`config.mk`:
```
export PLATFORM = asap7
export DESIGN_NAME = pipe_id_regfwd_flat
export DESIGN_NICKNAME = d
export VERILOG_FILES = /design/src/rtl/pipe_id_regfwd_if.sv /design/src/rtl/pipe_id_regfwd.sv /design/src/flat_wrapper.sv
export SDC_FILE = /design/constraint.sdc
export NUM_CORES = 2
export LEC_CHECK = 0
export ABC_AREA = 1
export BUFFER_PORTS_ARGS = -buffer_cell BUFx2_ASAP7_75t_R
export CAP_MARGIN = 30
export CORE_UTILIZATION = 40
export CORNER = WC
export CTS_BUF_LIST = BUFx2_ASAP7_75t_R BUFx4_ASAP7_75t_R BUFx8_ASAP7_75t_R
export DETAILED_ROUTE_END_ITERATION = 8
export PLACE_DENSITY = 0.54
export SYNTH_ARGS = -nofsm -noshare
export SYNTH_HDL_FRONTEND = slang
export SYNTH_SLANG_ARGS = --single-unit
```
`constraint.sdc`:
```
# times in ps, capacitances in fF
create_clock -name clock -period 905 [get_ports clock]
set_input_delay 90.5 -clock clock [delete_from_list [all_inputs] [get_ports clock]]
set_output_delay 90.5 -clock clock [all_outputs]
set_load 2 [all_outputs]
```
`src/rtl/pipe_id_regfwd_if.sv`:
```
// ----------------------------------------------------------------------------
// pipe_id_regfwd_if
//   Bundles every signal of the decode/operand stage except clock and reset.
//   The stage itself connects through the slave modport. Whatever drives the
//   ID inputs and the EX/MEM/WB feedback connects through the master modport.
//
//   ID side (in)  : i_valid, i_pc4, i_rs, i_rt, i_wr, i_imm, i_sext,
//                   i_use_rs, i_use_rt, i_wreg, i_m2reg, i_brmode, i_ctrl,
//                   i_flush
//   EX/MEM/WB (in): ealu, m_wreg, m_m2reg, m_rn, malu, mmo,
//                   w_wreg, w_rn, w_data
//   Hazard/branch : o_stall, o_redirect, o_target
//   ID/EX (out)   : x_valid, x_wreg, x_m2reg, x_rn, x_a, x_b, x_imm, x_ctrl
//   PIPEID_PERF_EN: adds o_stall_cnt and o_redir_cnt (32-bit saturating)
// ----------------------------------------------------------------------------
interface pipe_id_regfwd_if #(
    parameter int XLEN = 32,
    parameter int RA_W = 5,
    parameter int CW   = 8
);
    // ID stage instruction, pre-decoded by the control unit
    logic            i_valid;
    logic [XLEN-1:0] i_pc4;
    logic [RA_W-1:0] i_rs;
    logic [RA_W-1:0] i_rt;
    logic [RA_W-1:0] i_wr;
    logic [15:0]     i_imm;
    logic            i_sext;
    logic            i_use_rs;
    logic            i_use_rt;
    logic            i_wreg;
    logic            i_m2reg;
    logic [2:0]      i_brmode;
    logic [CW-1:0]   i_ctrl;
    logic            i_flush;

    // Later-stage results fed back for forwarding and writeback
    logic [XLEN-1:0] ealu;
    logic            m_wreg;
    logic            m_m2reg;
    logic [RA_W-1:0] m_rn;
    logic [XLEN-1:0] malu;
    logic [XLEN-1:0] mmo;
    logic            w_wreg;
    logic [RA_W-1:0] w_rn;
    logic [XLEN-1:0] w_data;

    // Hazard and branch outputs
    logic            o_stall;
    logic            o_redirect;
    logic [XLEN-1:0] o_target;

    // ID/EX pipeline register
    logic            x_valid;
    logic            x_wreg;
    logic            x_m2reg;
    logic [RA_W-1:0] x_rn;
    logic [XLEN-1:0] x_a;
    logic [XLEN-1:0] x_b;
    logic [XLEN-1:0] x_imm;
    logic [CW-1:0]   x_ctrl;

`ifdef PIPEID_PERF_EN
    logic [31:0]     o_stall_cnt;
    logic [31:0]     o_redir_cnt;
`endif

    modport slave (
        input  i_valid, i_pc4, i_rs, i_rt, i_wr, i_imm, i_sext,
               i_use_rs, i_use_rt, i_wreg, i_m2reg, i_brmode, i_ctrl, i_flush,
        input  ealu, m_wreg, m_m2reg, m_rn, malu, mmo, w_wreg, w_rn, w_data,
`ifdef PIPEID_PERF_EN
        output o_stall_cnt, o_redir_cnt,
`endif
        output o_stall, o_redirect, o_target,
        output x_valid, x_wreg, x_m2reg, x_rn, x_a, x_b, x_imm, x_ctrl
    );

    modport master (
        output i_valid, i_pc4, i_rs, i_rt, i_wr, i_imm, i_sext,
               i_use_rs, i_use_rt, i_wreg, i_m2reg, i_brmode, i_ctrl, i_flush,
        output ealu, m_wreg, m_m2reg, m_rn, malu, mmo, w_wreg, w_rn, w_data,
`ifdef PIPEID_PERF_EN
        input  o_stall_cnt, o_redir_cnt,
`endif
        input  o_stall, o_redirect, o_target,
        input  x_valid, x_wreg, x_m2reg, x_rn, x_a, x_b, x_imm, x_ctrl
    );
endinterface

```
`src/rtl/pipe_id_regfwd.sv`:
```
// ----------------------------------------------------------------------------
// pipe_id_regfwd
//   Decode/operand stage of the pipelined CPU. It holds the register file,
//   picks each source operand from EX, MEM, WB or the register file, detects
//   load-use hazards, resolves branches and jr inside ID, and holds the ID/EX
//   pipeline register (bubble on stall, flush or empty ID).
//
//   Ports
//     clock  : rising-edge clock
//     resetn : asynchronous active-low reset; clears ID/EX, register file and
//              the optional counters
//     bus    : pipe_id_regfwd_if.slave (ID inputs, EX/MEM/WB feedback,
//              stall/redirect outputs, ID/EX register outputs)
//
//   Optional build macro PIPEID_PERF_EN adds two 32-bit saturating counters,
//   bus.o_stall_cnt (edges with o_stall=1) and bus.o_redir_cnt (edges with
//   o_redirect=1).
// ----------------------------------------------------------------------------
module pipe_id_regfwd #(
    parameter int XLEN = 32,
    parameter int RA_W = 5,
    parameter int CW   = 8
) (
    input  logic            clock,
    input  logic            resetn,
    pipe_id_regfwd_if.slave bus
);

    localparam int NREG = 2**RA_W;

    localparam logic [2:0] BR_BEQ  = 3'b001;
    localparam logic [2:0] BR_BNE  = 3'b010;
    localparam logic [2:0] BR_BLTZ = 3'b011;
    localparam logic [2:0] BR_BGEZ = 3'b100;
    localparam logic [2:0] BR_JR   = 3'b101;

    // Operand source priority: r0, then the ALU result in EX, then MEM
    // (load data or ALU result), then the register file read.
    function automatic logic [XLEN-1:0] fwd_sel(
        input logic [RA_W-1:0] src,
        input logic [XLEN-1:0] rf_val,
        input logic            ex_ok,
        input logic [RA_W-1:0] ex_rn,
        input logic [XLEN-1:0] ex_alu,
        input logic            mem_wr,
        input logic            mem_ld,
        input logic [RA_W-1:0] mem_rn,
        input logic [XLEN-1:0] mem_alu,
        input logic [XLEN-1:0] mem_ld_data
    );
        if (src == '0)
            return '0;
        else if (ex_ok && (ex_rn == src))
            return ex_alu;
        else if (mem_wr && (mem_rn == src))
            return mem_ld ? mem_ld_data : mem_alu;
        else
            return rf_val;
    endfunction

`ifdef PIPEID_PERF_EN
    function automatic logic [31:0] sat_inc(input logic [31:0] v);
        return (v == 32'hFFFF_FFFF) ? v : v + 32'd1;
    endfunction
`endif

    logic [XLEN-1:0] rf [NREG];

    // ID/EX register contents
    logic                   vld_p1;
    logic                   wreg_p1;
    logic                   m2reg_p1;
    logic [RA_W-1:0]        rn_p1;
    logic [XLEN-1:0]        a_p1;
    logic [XLEN-1:0]        b_p1;
    logic [XLEN-1:0]        imm_p1;
    logic [CW-1:0]          ctrl_p1;

    // ID stage combinational values
    logic [XLEN-1:0]        rs_rf_p0;
    logic [XLEN-1:0]        rt_rf_p0;
    logic signed [XLEN-1:0] a_p0;
    logic signed [XLEN-1:0] b_p0;
    logic [XLEN-1:0]        imm_p0;
    logic [XLEN-1:0]        br_tgt_p0;
    logic                   ex_ok_p0;
    logic                   stall_p0;
    logic                   cond_p0;
    logic                   take_p0;
    logic                   jr_p0;
    logic                   bubble_p0;

    // ---- ID stage (p0): register read, forwarding, hazard, branch ----

    // A write landing on the same edge is returned directly so the reader
    // never sees the stale entry.
    always_comb begin
        rs_rf_p0 = rf[bus.i_rs];
        rt_rf_p0 = rf[bus.i_rt];
        if (bus.w_wreg && (bus.w_rn == bus.i_rs))
            rs_rf_p0 = bus.w_data;
        if (bus.w_wreg && (bus.w_rn == bus.i_rt))
            rt_rf_p0 = bus.w_data;
    end

    // A load sitting in EX has no data yet, so it is never an EX forward source.
    assign ex_ok_p0 = vld_p1 & wreg_p1 & ~m2reg_p1;

    always_comb begin
        a_p0 = fwd_sel(bus.i_rs, rs_rf_p0, ex_ok_p0, rn_p1, bus.ealu,
                       bus.m_wreg, bus.m_m2reg, bus.m_rn, bus.malu, bus.mmo);
        b_p0 = fwd_sel(bus.i_rt, rt_rf_p0, ex_ok_p0, rn_p1, bus.ealu,
                       bus.m_wreg, bus.m_m2reg, bus.m_rn, bus.malu, bus.mmo);
    end

    // Load in EX feeding a real source of the ID instruction: hold one cycle,
    // after which the load sits in MEM and forwards from mmo.
    assign stall_p0 = bus.i_valid & vld_p1 & m2reg_p1 & wreg_p1 &
                      (rn_p1 != '0) &
                      ((bus.i_use_rs & (rn_p1 == bus.i_rs)) |
                       (bus.i_use_rt & (rn_p1 == bus.i_rt)));

    assign imm_p0    = {{(XLEN-16){bus.i_sext & bus.i_imm[15]}}, bus.i_imm};
    assign br_tgt_p0 = bus.i_pc4 + (imm_p0 << 2);

    always_comb begin
        cond_p0 = 1'b0;
        jr_p0   = 1'b0;
        case (bus.i_brmode)
            BR_BEQ:  cond_p0 = (a_p0 == b_p0);
            BR_BNE:  cond_p0 = (a_p0 != b_p0);
            BR_BLTZ: cond_p0 = a_p0[XLEN-1];
            BR_BGEZ: cond_p0 = ~a_p0[XLEN-1];
            BR_JR: begin
                cond_p0 = 1'b1;
                jr_p0   = 1'b1;
            end
            default: cond_p0 = 1'b0;
        endcase
    end

    // A stalled branch resolves on the retry, once its operand is available.
    assign take_p0   = cond_p0 & bus.i_valid & ~stall_p0;
    assign bubble_p0 = stall_p0 | bus.i_flush | ~bus.i_valid;

    assign bus.o_stall    = stall_p0;
    assign bus.o_redirect = take_p0;
    assign bus.o_target   = !take_p0 ? bus.i_pc4 :
                            (jr_p0 ? a_p0 : br_tgt_p0);

    // ---- Register file write (WB) ----

    always_ff @(posedge clock or negedge resetn) begin
        if (!resetn) begin
            for (int i = 0; i < NREG; i++)
                rf[i] <= '0;
        end else if (bus.w_wreg && (bus.w_rn != '0)) begin
            rf[bus.w_rn] <= bus.w_data;
        end
    end

    // ---- ID/EX boundary (p1) ----

    // Bubbles zero the whole entry so EX never sees leftover operands.
    always_ff @(posedge clock or negedge resetn) begin
        if (!resetn) begin
            vld_p1   <= 1'b0;
            wreg_p1  <= 1'b0;
            m2reg_p1 <= 1'b0;
            rn_p1    <= '0;
            a_p1     <= '0;
            b_p1     <= '0;
            imm_p1   <= '0;
            ctrl_p1  <= '0;
        end else if (bubble_p0) begin
            vld_p1   <= 1'b0;
            wreg_p1  <= 1'b0;
            m2reg_p1 <= 1'b0;
            rn_p1    <= '0;
            a_p1     <= '0;
            b_p1     <= '0;
            imm_p1   <= '0;
            ctrl_p1  <= '0;
        end else begin
            vld_p1   <= 1'b1;
            wreg_p1  <= bus.i_wreg;
            m2reg_p1 <= bus.i_m2reg;
            rn_p1    <= bus.i_wr;
            a_p1     <= a_p0;
            b_p1     <= b_p0;
            imm_p1   <= imm_p0;
            ctrl_p1  <= bus.i_ctrl;
        end
    end

    assign bus.x_valid = vld_p1;
    assign bus.x_wreg  = wreg_p1;
    assign bus.x_m2reg = m2reg_p1;
    assign bus.x_rn    = rn_p1;
    assign bus.x_a     = a_p1;
    assign bus.x_b     = b_p1;
    assign bus.x_imm   = imm_p1;
    assign bus.x_ctrl  = ctrl_p1;

`ifdef PIPEID_PERF_EN
    logic [31:0] stall_cnt;
    logic [31:0] redir_cnt;

    always_ff @(posedge clock or negedge resetn) begin
        if (!resetn) begin
            stall_cnt <= '0;
            redir_cnt <= '0;
        end else begin
            if (stall_p0)
                stall_cnt <= sat_inc(stall_cnt);
            if (take_p0)
                redir_cnt <= sat_inc(redir_cnt);
        end
    end

    assign bus.o_stall_cnt = stall_cnt;
    assign bus.o_redir_cnt = redir_cnt;
`endif

endmodule

```
`src/flat_wrapper.sv`:
```
// flat-port wrapper written by rule: the top's interface ports become plain ports
module pipe_id_regfwd_flat 
#(
    parameter int XLEN = 32,
    parameter int RA_W = 5,
    parameter int CW   = 8
)
  (clock, resetn, bus_i_valid, bus_i_pc4, bus_i_rs, bus_i_rt, bus_i_wr, bus_i_imm, bus_i_sext, bus_i_use_rs, bus_i_use_rt, bus_i_wreg, bus_i_m2reg, bus_i_brmode, bus_i_ctrl, bus_i_flush, bus_ealu, bus_m_wreg, bus_m_m2reg, bus_m_rn, bus_malu, bus_mmo, bus_w_wreg, bus_w_rn, bus_w_data, bus_o_stall, bus_o_redirect, bus_o_target, bus_x_valid, bus_x_wreg, bus_x_m2reg, bus_x_rn, bus_x_a, bus_x_b, bus_x_imm, bus_x_ctrl);
  pipe_id_regfwd_if #(.XLEN(XLEN), .RA_W(RA_W), .CW(CW)) bus_i ();
  input  logic clock;
  input  logic resetn;
  input wire logic [$bits(bus_i.i_valid)-1:0] bus_i_valid;
  input wire logic [$bits(bus_i.i_pc4)-1:0] bus_i_pc4;
  input wire logic [$bits(bus_i.i_rs)-1:0] bus_i_rs;
  input wire logic [$bits(bus_i.i_rt)-1:0] bus_i_rt;
  input wire logic [$bits(bus_i.i_wr)-1:0] bus_i_wr;
  input wire logic [$bits(bus_i.i_imm)-1:0] bus_i_imm;
  input wire logic [$bits(bus_i.i_sext)-1:0] bus_i_sext;
  input wire logic [$bits(bus_i.i_use_rs)-1:0] bus_i_use_rs;
  input wire logic [$bits(bus_i.i_use_rt)-1:0] bus_i_use_rt;
  input wire logic [$bits(bus_i.i_wreg)-1:0] bus_i_wreg;
  input wire logic [$bits(bus_i.i_m2reg)-1:0] bus_i_m2reg;
  input wire logic [$bits(bus_i.i_brmode)-1:0] bus_i_brmode;
  input wire logic [$bits(bus_i.i_ctrl)-1:0] bus_i_ctrl;
  input wire logic [$bits(bus_i.i_flush)-1:0] bus_i_flush;
  input wire logic [$bits(bus_i.ealu)-1:0] bus_ealu;
  input wire logic [$bits(bus_i.m_wreg)-1:0] bus_m_wreg;
  input wire logic [$bits(bus_i.m_m2reg)-1:0] bus_m_m2reg;
  input wire logic [$bits(bus_i.m_rn)-1:0] bus_m_rn;
  input wire logic [$bits(bus_i.malu)-1:0] bus_malu;
  input wire logic [$bits(bus_i.mmo)-1:0] bus_mmo;
  input wire logic [$bits(bus_i.w_wreg)-1:0] bus_w_wreg;
  input wire logic [$bits(bus_i.w_rn)-1:0] bus_w_rn;
  input wire logic [$bits(bus_i.w_data)-1:0] bus_w_data;
  output wire logic [$bits(bus_i.o_stall)-1:0] bus_o_stall;
  output wire logic [$bits(bus_i.o_redirect)-1:0] bus_o_redirect;
  output wire logic [$bits(bus_i.o_target)-1:0] bus_o_target;
  output wire logic [$bits(bus_i.x_valid)-1:0] bus_x_valid;
  output wire logic [$bits(bus_i.x_wreg)-1:0] bus_x_wreg;
  output wire logic [$bits(bus_i.x_m2reg)-1:0] bus_x_m2reg;
  output wire logic [$bits(bus_i.x_rn)-1:0] bus_x_rn;
  output wire logic [$bits(bus_i.x_a)-1:0] bus_x_a;
  output wire logic [$bits(bus_i.x_b)-1:0] bus_x_b;
  output wire logic [$bits(bus_i.x_imm)-1:0] bus_x_imm;
  output wire logic [$bits(bus_i.x_ctrl)-1:0] bus_x_ctrl;
  assign bus_i.i_valid = bus_i_valid;
  assign bus_i.i_pc4 = bus_i_pc4;
  assign bus_i.i_rs = bus_i_rs;
  assign bus_i.i_rt = bus_i_rt;
  assign bus_i.i_wr = bus_i_wr;
  assign bus_i.i_imm = bus_i_imm;
  assign bus_i.i_sext = bus_i_sext;
  assign bus_i.i_use_rs = bus_i_use_rs;
  assign bus_i.i_use_rt = bus_i_use_rt;
  assign bus_i.i_wreg = bus_i_wreg;
  assign bus_i.i_m2reg = bus_i_m2reg;
  assign bus_i.i_brmode = bus_i_brmode;
  assign bus_i.i_ctrl = bus_i_ctrl;
  assign bus_i.i_flush = bus_i_flush;
  assign bus_i.ealu = bus_ealu;
  assign bus_i.m_wreg = bus_m_wreg;
  assign bus_i.m_m2reg = bus_m_m2reg;
  assign bus_i.m_rn = bus_m_rn;
  assign bus_i.malu = bus_malu;
  assign bus_i.mmo = bus_mmo;
  assign bus_i.w_wreg = bus_w_wreg;
  assign bus_i.w_rn = bus_w_rn;
  assign bus_i.w_data = bus_w_data;
  assign bus_o_stall = bus_i.o_stall;
  assign bus_o_redirect = bus_i.o_redirect;
  assign bus_o_target = bus_i.o_target;
  assign bus_x_valid = bus_i.x_valid;
  assign bus_x_wreg = bus_i.x_wreg;
  assign bus_x_m2reg = bus_i.x_m2reg;
  assign bus_x_rn = bus_i.x_rn;
  assign bus_x_a = bus_i.x_a;
  assign bus_x_b = bus_i.x_b;
  assign bus_x_imm = bus_i.x_imm;
  assign bus_x_ctrl = bus_i.x_ctrl;
  pipe_id_regfwd #(.XLEN(XLEN), .RA_W(RA_W), .CW(CW)) u_core (.clock(clock), .resetn(resetn), .bus(bus_i));
endmodule
```
* After elaboration in Yosys (flattened, before gate mapping)
Index checks and enable logic that the tools add are counted.
Word-level totals: register bits 1136, latch bits 0, memory bits (writable) 0, ROM bits 0, input bits 224, output and inout bits 146, word-level logic and storage cells 122, memories kept 0
Cells by class: $add $sub $neg 1, multipliers 0, divide/modulo/power cells 0, $lt $le $gt $ge 4, equality and inequality tests 13, shift operators 0, mux-type cells 30, bitwise logic cells 22, reduce and logical (&&, ||, !) cells 12
Operators with widths (count):
- $bwmux 1024 | 1
- $mux 32 | 19
- $bmux 32 s5 | 2
- $demux 32 s5 | 1
- $add 32x32->32 | 1
- $eq 32x32->1 | 1
- $ne 32x32->1 | 1
- $eq 5x5->1 | 6
- $ge 6x6->1 const B | 3
- $not 5->6 | 3
- $and 1x1->1 | 12
- $logic_not 5->1 | 2
- $reduce_bool 5->1 | 2
- $logic_and 1x1->1 | 8
- $mux 8 | 1
- $eq 3x2->1 const B | 2
- $eq 3x3->1 const B | 2
- $lt 6x1->1 const B | 1
- $mux 5 | 1
- $pmux 1 s5 | 1
- $mux 1 | 4
- $not 1->1 | 4
- $eq 3x1->1 const B | 1
- $or 1x1->1 | 3

* Logic depth before layout (Yosys ltp)
word-level depth 13, gate-level depth with buffers 25, mapped depth without buffers 21

* Worst setup path after synthesis
Ideal clock, no wire load.
path type in2out, start point in bus_i_rt[2], end point out bus_o_target[22], data arrival time 755.9 ps, required time 814.5 ps, slack 58.6 ps, stages on the path 21, buffers on the path 4, cell sequence BUFx3 > XNOR2x2 > AND3x2 > AND2x4 > BUFx12f > BUFx6f > AOI21x1 > AOI21x1 > OAI21x1 > NAND2x1 > XOR2x2 > NAND2x1 > NOR2x1 > NAND2x1 > NOR2x1 > NAND2x1 > AOI21x1 > AOI21x1 > BUFx12f > NAND2x2 > NAND2x2
Between the ends: cells in the longest elaborated chain, start to end 13, elaborated cells between the ends (all ways) 25, those cells by class eq/ne: 5; mux: 9; bitwise: 7; reduce/logical: 4
RTL lines:
- from (decl) | RTL line flat_wrapper.sv:15 | input wire logic [$bits(bus_i.i_rt)-1:0] bus_i_rt;
- $not 5->6 (implied by the code) | RTL line pipe_id_regfwd.sv:99 | rt_rf_p0 = rf[bus.i_rt];
- $bmux 32 s5 | RTL line pipe_id_regfwd.sv:99
- $mux 32 (implied by the code) (2 in series) | RTL line pipe_id_regfwd.sv:99
- $mux 32 | RTL line pipe_id_regfwd.sv:102 | if (bus.w_wreg && (bus.w_rn == bus.i_rt))
- $mux 32 | RTL line pipe_id_regfwd.sv:55 | else if (mem_wr && (mem_rn == src))
- $mux 32 | RTL line pipe_id_regfwd.sv:53 | else if (ex_ok && (ex_rn == src))
- $mux 32 | RTL line pipe_id_regfwd.sv:51 | if (src == '0)
- $ne 32x32->1 / $eq 32x32->1 (equally long branches) | RTL line pipe_id_regfwd.sv:131, pipe_id_regfwd.sv:130
- $pmux 1 s5 | RTL line pipe_id_regfwd.sv:129 | case (bus.i_brmode)
- $and 1x1->1 | RTL line pipe_id_regfwd.sv:143 | assign take_p0 = cond_p0 & bus.i_valid & ~stall_p0;
- $and 1x1->1 (*) | RTL line pipe_id_regfwd.sv:143
- net bus_o_redirect | RTL line flat_wrapper.sv:36 | output wire logic [$bits(bus_i.o_redirect)-1:0] bus_o_redirect;
- $mux 32 (*) | RTL line pipe_id_regfwd.sv:148 | assign bus.o_target = !take_p0 ? bus.i_pc4 :
- to (decl) | RTL line flat_wrapper.sv:37 | output wire logic [$bits(bus_i.o_target)-1:0] bus_o_target;
The timed path passes the listed nets; every way through them passes the cells marked *. The select of a mux whose other input is x is not followed.

* Worst setup path after layout
start point reg u_core.rn_p1[4] (netlist: u_core.bus.x_rn[4]), end point out bus_o_target[5]
Between the ends: cells in the longest elaborated chain, start to end 9, elaborated cells between the ends (all ways) 23, those cells by class eq/ne: 4; mux: 7; bitwise: 9; reduce/logical: 3
RTL lines:
- from (decl) | RTL line pipe_id_regfwd.sv:73 | logic [RA_W-1:0] rn_p1;
- from (signal assigned) | RTL line pipe_id_regfwd.sv:188 | rn_p1 <= bus.i_wr;
- $eq 5x5->1, on equally long branches | RTL line pipe_id_regfwd.sv:53, pipe_id_regfwd.sv:120, pipe_id_regfwd.sv:121
- $logic_and 1x1->1 | RTL line pipe_id_regfwd.sv:53
- $mux 32 | RTL line pipe_id_regfwd.sv:53
- $mux 32 | RTL line pipe_id_regfwd.sv:51
- $ne 32x32->1 (tied with other cells) | RTL line pipe_id_regfwd.sv:131 | BR_BNE: cond_p0 = (a_p0 != b_p0);
- $pmux 1 s5 | RTL line pipe_id_regfwd.sv:129
- $and 1x1->1 (2 in series) | RTL line pipe_id_regfwd.sv:143
- $mux 32 (*) | RTL line pipe_id_regfwd.sv:148
Mark *: on every way between the ends. The rest lies on a longest branch, timed or not.

==> flow_summary.yaml <==
min_path:
  hold_path.class: "in2reg"
  hold_path_end: "u_core.bus.x_b[31]"
  min_path_cells: 7
  hp-start: "bus_ealu[31]"
sta:
  fmax_ghz: 0.922
  fin_ws_ps: -180
  finalMaxSlewViolations: 0
  slew_headroom: 0.0990
  setup_viol_count_final: 33
  fin_crit_sh: 1.20
  fin_skew_ps: 16.9
  tns_ps: -5738
  fin_crit_ps: 1085
  rsz0062_at_grt: "true"
  worstMarginPinSlew_ps: 288
  final-hold-violation-count: 0
finish:
  area_delta_synth_final_pct: 15.0
  nets: 11286
  drive_gt1_frac: 0.242
  final_common_cell: "AO21x1"
  diodes: 0
  final_core_util: 0.462
  finalInstanceArea_mm2: 0.00134
  final_cell_mix: "AO21x1, DFFASRHQNx1, TIEHIx1"
clock_tree:
  clk-insertion-delay-late_ps: 183
  cts_buffer_depth: 4
  tritoncts: "done"
  htreeDepth: 4
  cts_sinks: 1089
  clk_pin_slew_ps: 23
  cts_root_buffer: "BUFx8"
  cts_made_buffers: 159
run_status:
  violations: "setup timing"
  status: "finished, violations left"
power_and_ir_drop:
  p_leak_nw: 13200
  power.density_mw_per_mm2: 2780
  irDropWorstVdd_mv: 1.22
route:
  wire_per_inst_um: 3.94
  ant_nets: 0
  m3_length_um: 22000
  drtIter0Drc: 2173
  totalWireLength_um: 46300
  wl_m4_um: 7420
  dr.pass1.iters: 4
  vias_per_cell: 8.56
  drc: 0
  vias: 100765
  wl_m2_um: 15800
floorplanning:
  dieArea_mm2: 0.00313
  die_w_um: 55.9
  initial_utilization: 0.402
  rows: 199
  dieHeight_um: 55.9
  coreArea_mm2: 0.00289
  ioPinCount: 370
synthesis:
  synth_warnings: 1
  yosysUniqueCellTypes: 51
  ys_ff_latch: 1089
  synthCells: 9107
  syn_area_mm2: 0.00116
  ys_async_sr_fraction: 1.00
  netlist_top_cells_area: "DFFASRHQNx1, AO21x1, NOR2x1"
  syn_avg_cell_area_um2: 0.128
  synth_top_cell_by_area: "DFFASRHQNx1"
  ys.flop_type: "DFFASRHQNx1"
  synth.yosys.seq_area_share: 0.355
  synth_top_area_frac: 0.355
placed_design:
  place.gp.congestion: 0.636
  dpl_cell_area_mm2: 0.00128
  dp_hpwl_um: 32700
  numPortBuffers: 369
worst_setup_path:
  critical_path_class: "reg2out"
  reg2reg_slack_ps: 192
  r2r_start: "u_core.bus.x_rn[4]"
  cp.required_ps: 815
  path_max_fanout: 8
  rr_endpoint: "u_core.bus.x_b[0]"
  cpPeakStageDelay_ps: 115
  crit_path_end_kind: "output pin"
  crit_start: "u_core.bus.x_rn[4]"
  worstPathArrival_ps: 994
  path_common_cell: "BUFx6f"
  path_cells: "XOR2x2, AND3x1, AND3x2, NAND2x2, BUFx6f, BUFx6f, OA21x2, AOI21x1, BUFx3, XOR2x2, NOR2x1, NAND2x1, NOR2x1, NAND2x1, OAI21x1, NAND2x1, OAI21x1, BUFx6f, BUFx6f, NAND2x2, NAND2x2, BUFx2"
  slowest_stage: "DFFASRHQNx1"
  reg2regPathDepth: 11
  start_kind: "flip-flop"
grt:
  grt_max_degree: 66
  grt_pass1_vias: 82435
  gr-usage-all-layers: 0.171
  overflow: 0
  grt_pass1_wl_um: 62500
run:
  drv_cap: 0
[logic make-up (layout without fill, tap and decap cells)]
kind of cell             count (synthesis)  count (layout)  synth area share
AO/OA/AOI/OAI                         3365            3365             0.309
AND/OR/NAND/NOR                       2703            2703             0.217
other                                    1            1089         0.0000376
flip-flops                            1089            1089             0.355
XOR/XNOR                               130             130            0.0183
adder cells (fa/ha/maj)                  3               3          0.000401
buffers and inverters                 1816            2787             0.100
[per-stage QoR]
stage	setup slack (ps)	total power, mW	hold slack, ps	std cells
3_3_place_gp	-169	2.61	105	11342
3_5_place_dp	-170	2.62	105	11344
6_report	-180	3.72	21.4	11765
5_1_grt	-228	3.82	7.92	11765
4_1_cts	-190	3.70	0.381	11764
2_1_floorplan	58.6	2.33	62.3	10195
[worst max path at each step]
stage                                  end  cells after the start  slack [ps]
after floorplan           bus_o_target[22]                     21          59
after global placement     bus_o_target[5]                     22        -169
after detailed placement   bus_o_target[3]                     22        -170
after CTS                 bus_o_target[14]                     22        -190
after global routing      bus_o_target[20]                     22        -228
final                      bus_o_target[5]                     22        -180
[flip-flops by register name, summed over array words and instances (netlist names)]
name / count
u_core.rf: 992
u_core.bus.x_a: 32
u_core.bus.x_b: 32
u_core.bus.x_imm: 17
u_core.bus.x_ctrl: 8
u_core.bus.x_rn: 5
u_core.bus.x_m2reg: 1
u_core.bus.x_valid: 1
u_core.bus.x_wreg: 1
[cell usage after synthesis (11+ instances only)]
cell / n
DFFASRHQNx1: 1089
BUFx4f: 50
XOR2x2: 69
OAI21x1: 676
BUFx2: 508
INVx1: 997
AO21x1: 1323
OR3x1: 22
BUFx12f: 21
AOI21x1: 695
BUFx3: 145
NOR2x1: 1008
AOI221x1: 27
AND2x2: 254
XNOR2x1: 29
BUFx6f: 59
NAND2x1: 680
OA21x2: 415
AOI211x1: 78
NAND2x2: 66
XNOR2x2: 32
NOR3x1: 30
AOI22x1: 75
OAI22x1: 59
AND3x1: 490
BUFx4: 11
NAND3x1: 120
[where the power goes]
part / internal [mW] / total, mW / leakage [nW] / switching [mW]
Sequential: 1.20 / 1.37 / 2490 / 0.166
Clock: 0.624 / 1.08 / 724 / 0.455
Combinational: 0.542 / 1.27 / 10000 / 0.723
Total: 2.36 / 3.72 / 13200 / 1.34
[layout make-up]
class / instances / area [um^2]
Timing Repair Buffer: 1508 / 139
Fill cell: 15243 / 1560
Sequential cell: 1089 / 413
Clock inverter: 27 / 1.79
Multi-Input combinational cell: 6201 / 635
Inverter: 1013 / 46.1
Clock buffer: 239 / 37.9
Tap cell: 599 / 17.5
Tie cell: 1089 / 47.6
[timing repair]
action / CTS / global route
hold buffers: 142 / 0
gates cloned: 4 / 0
setup buffers: 8 / 1
setup endpoints to repair: 33 / 33
pin swaps: 19 / 4
resized for setup: 108 / 11
endpoints found under the hold margin: 126 / 0
[layer usage]
| metal | global-route usage | share of wire | vias up |
|---|---|---|---|
| M6 | 0 | 0.00084 | 2 |
| M1 | - | - | 32734 |
| M7 | 0 | 0.000043 | - |
| M3 | 0.344 | 0.47 | 9196 |
| M4 | 0.0719 | 0.16 | 743 |
| M5 | 0.0259 | 0.024 | 28 |
| M2 | 0.398 | 0.34 | 58062 |
[critical path: cells and delay by family, from the launching register on]
family	cells	cell delay, ps
flops	1	115
simple gates	10	244
compound gates	4	109
buf+inv	6	225
xor+xnor	2	101
Power figures use the tool's default switching activity.
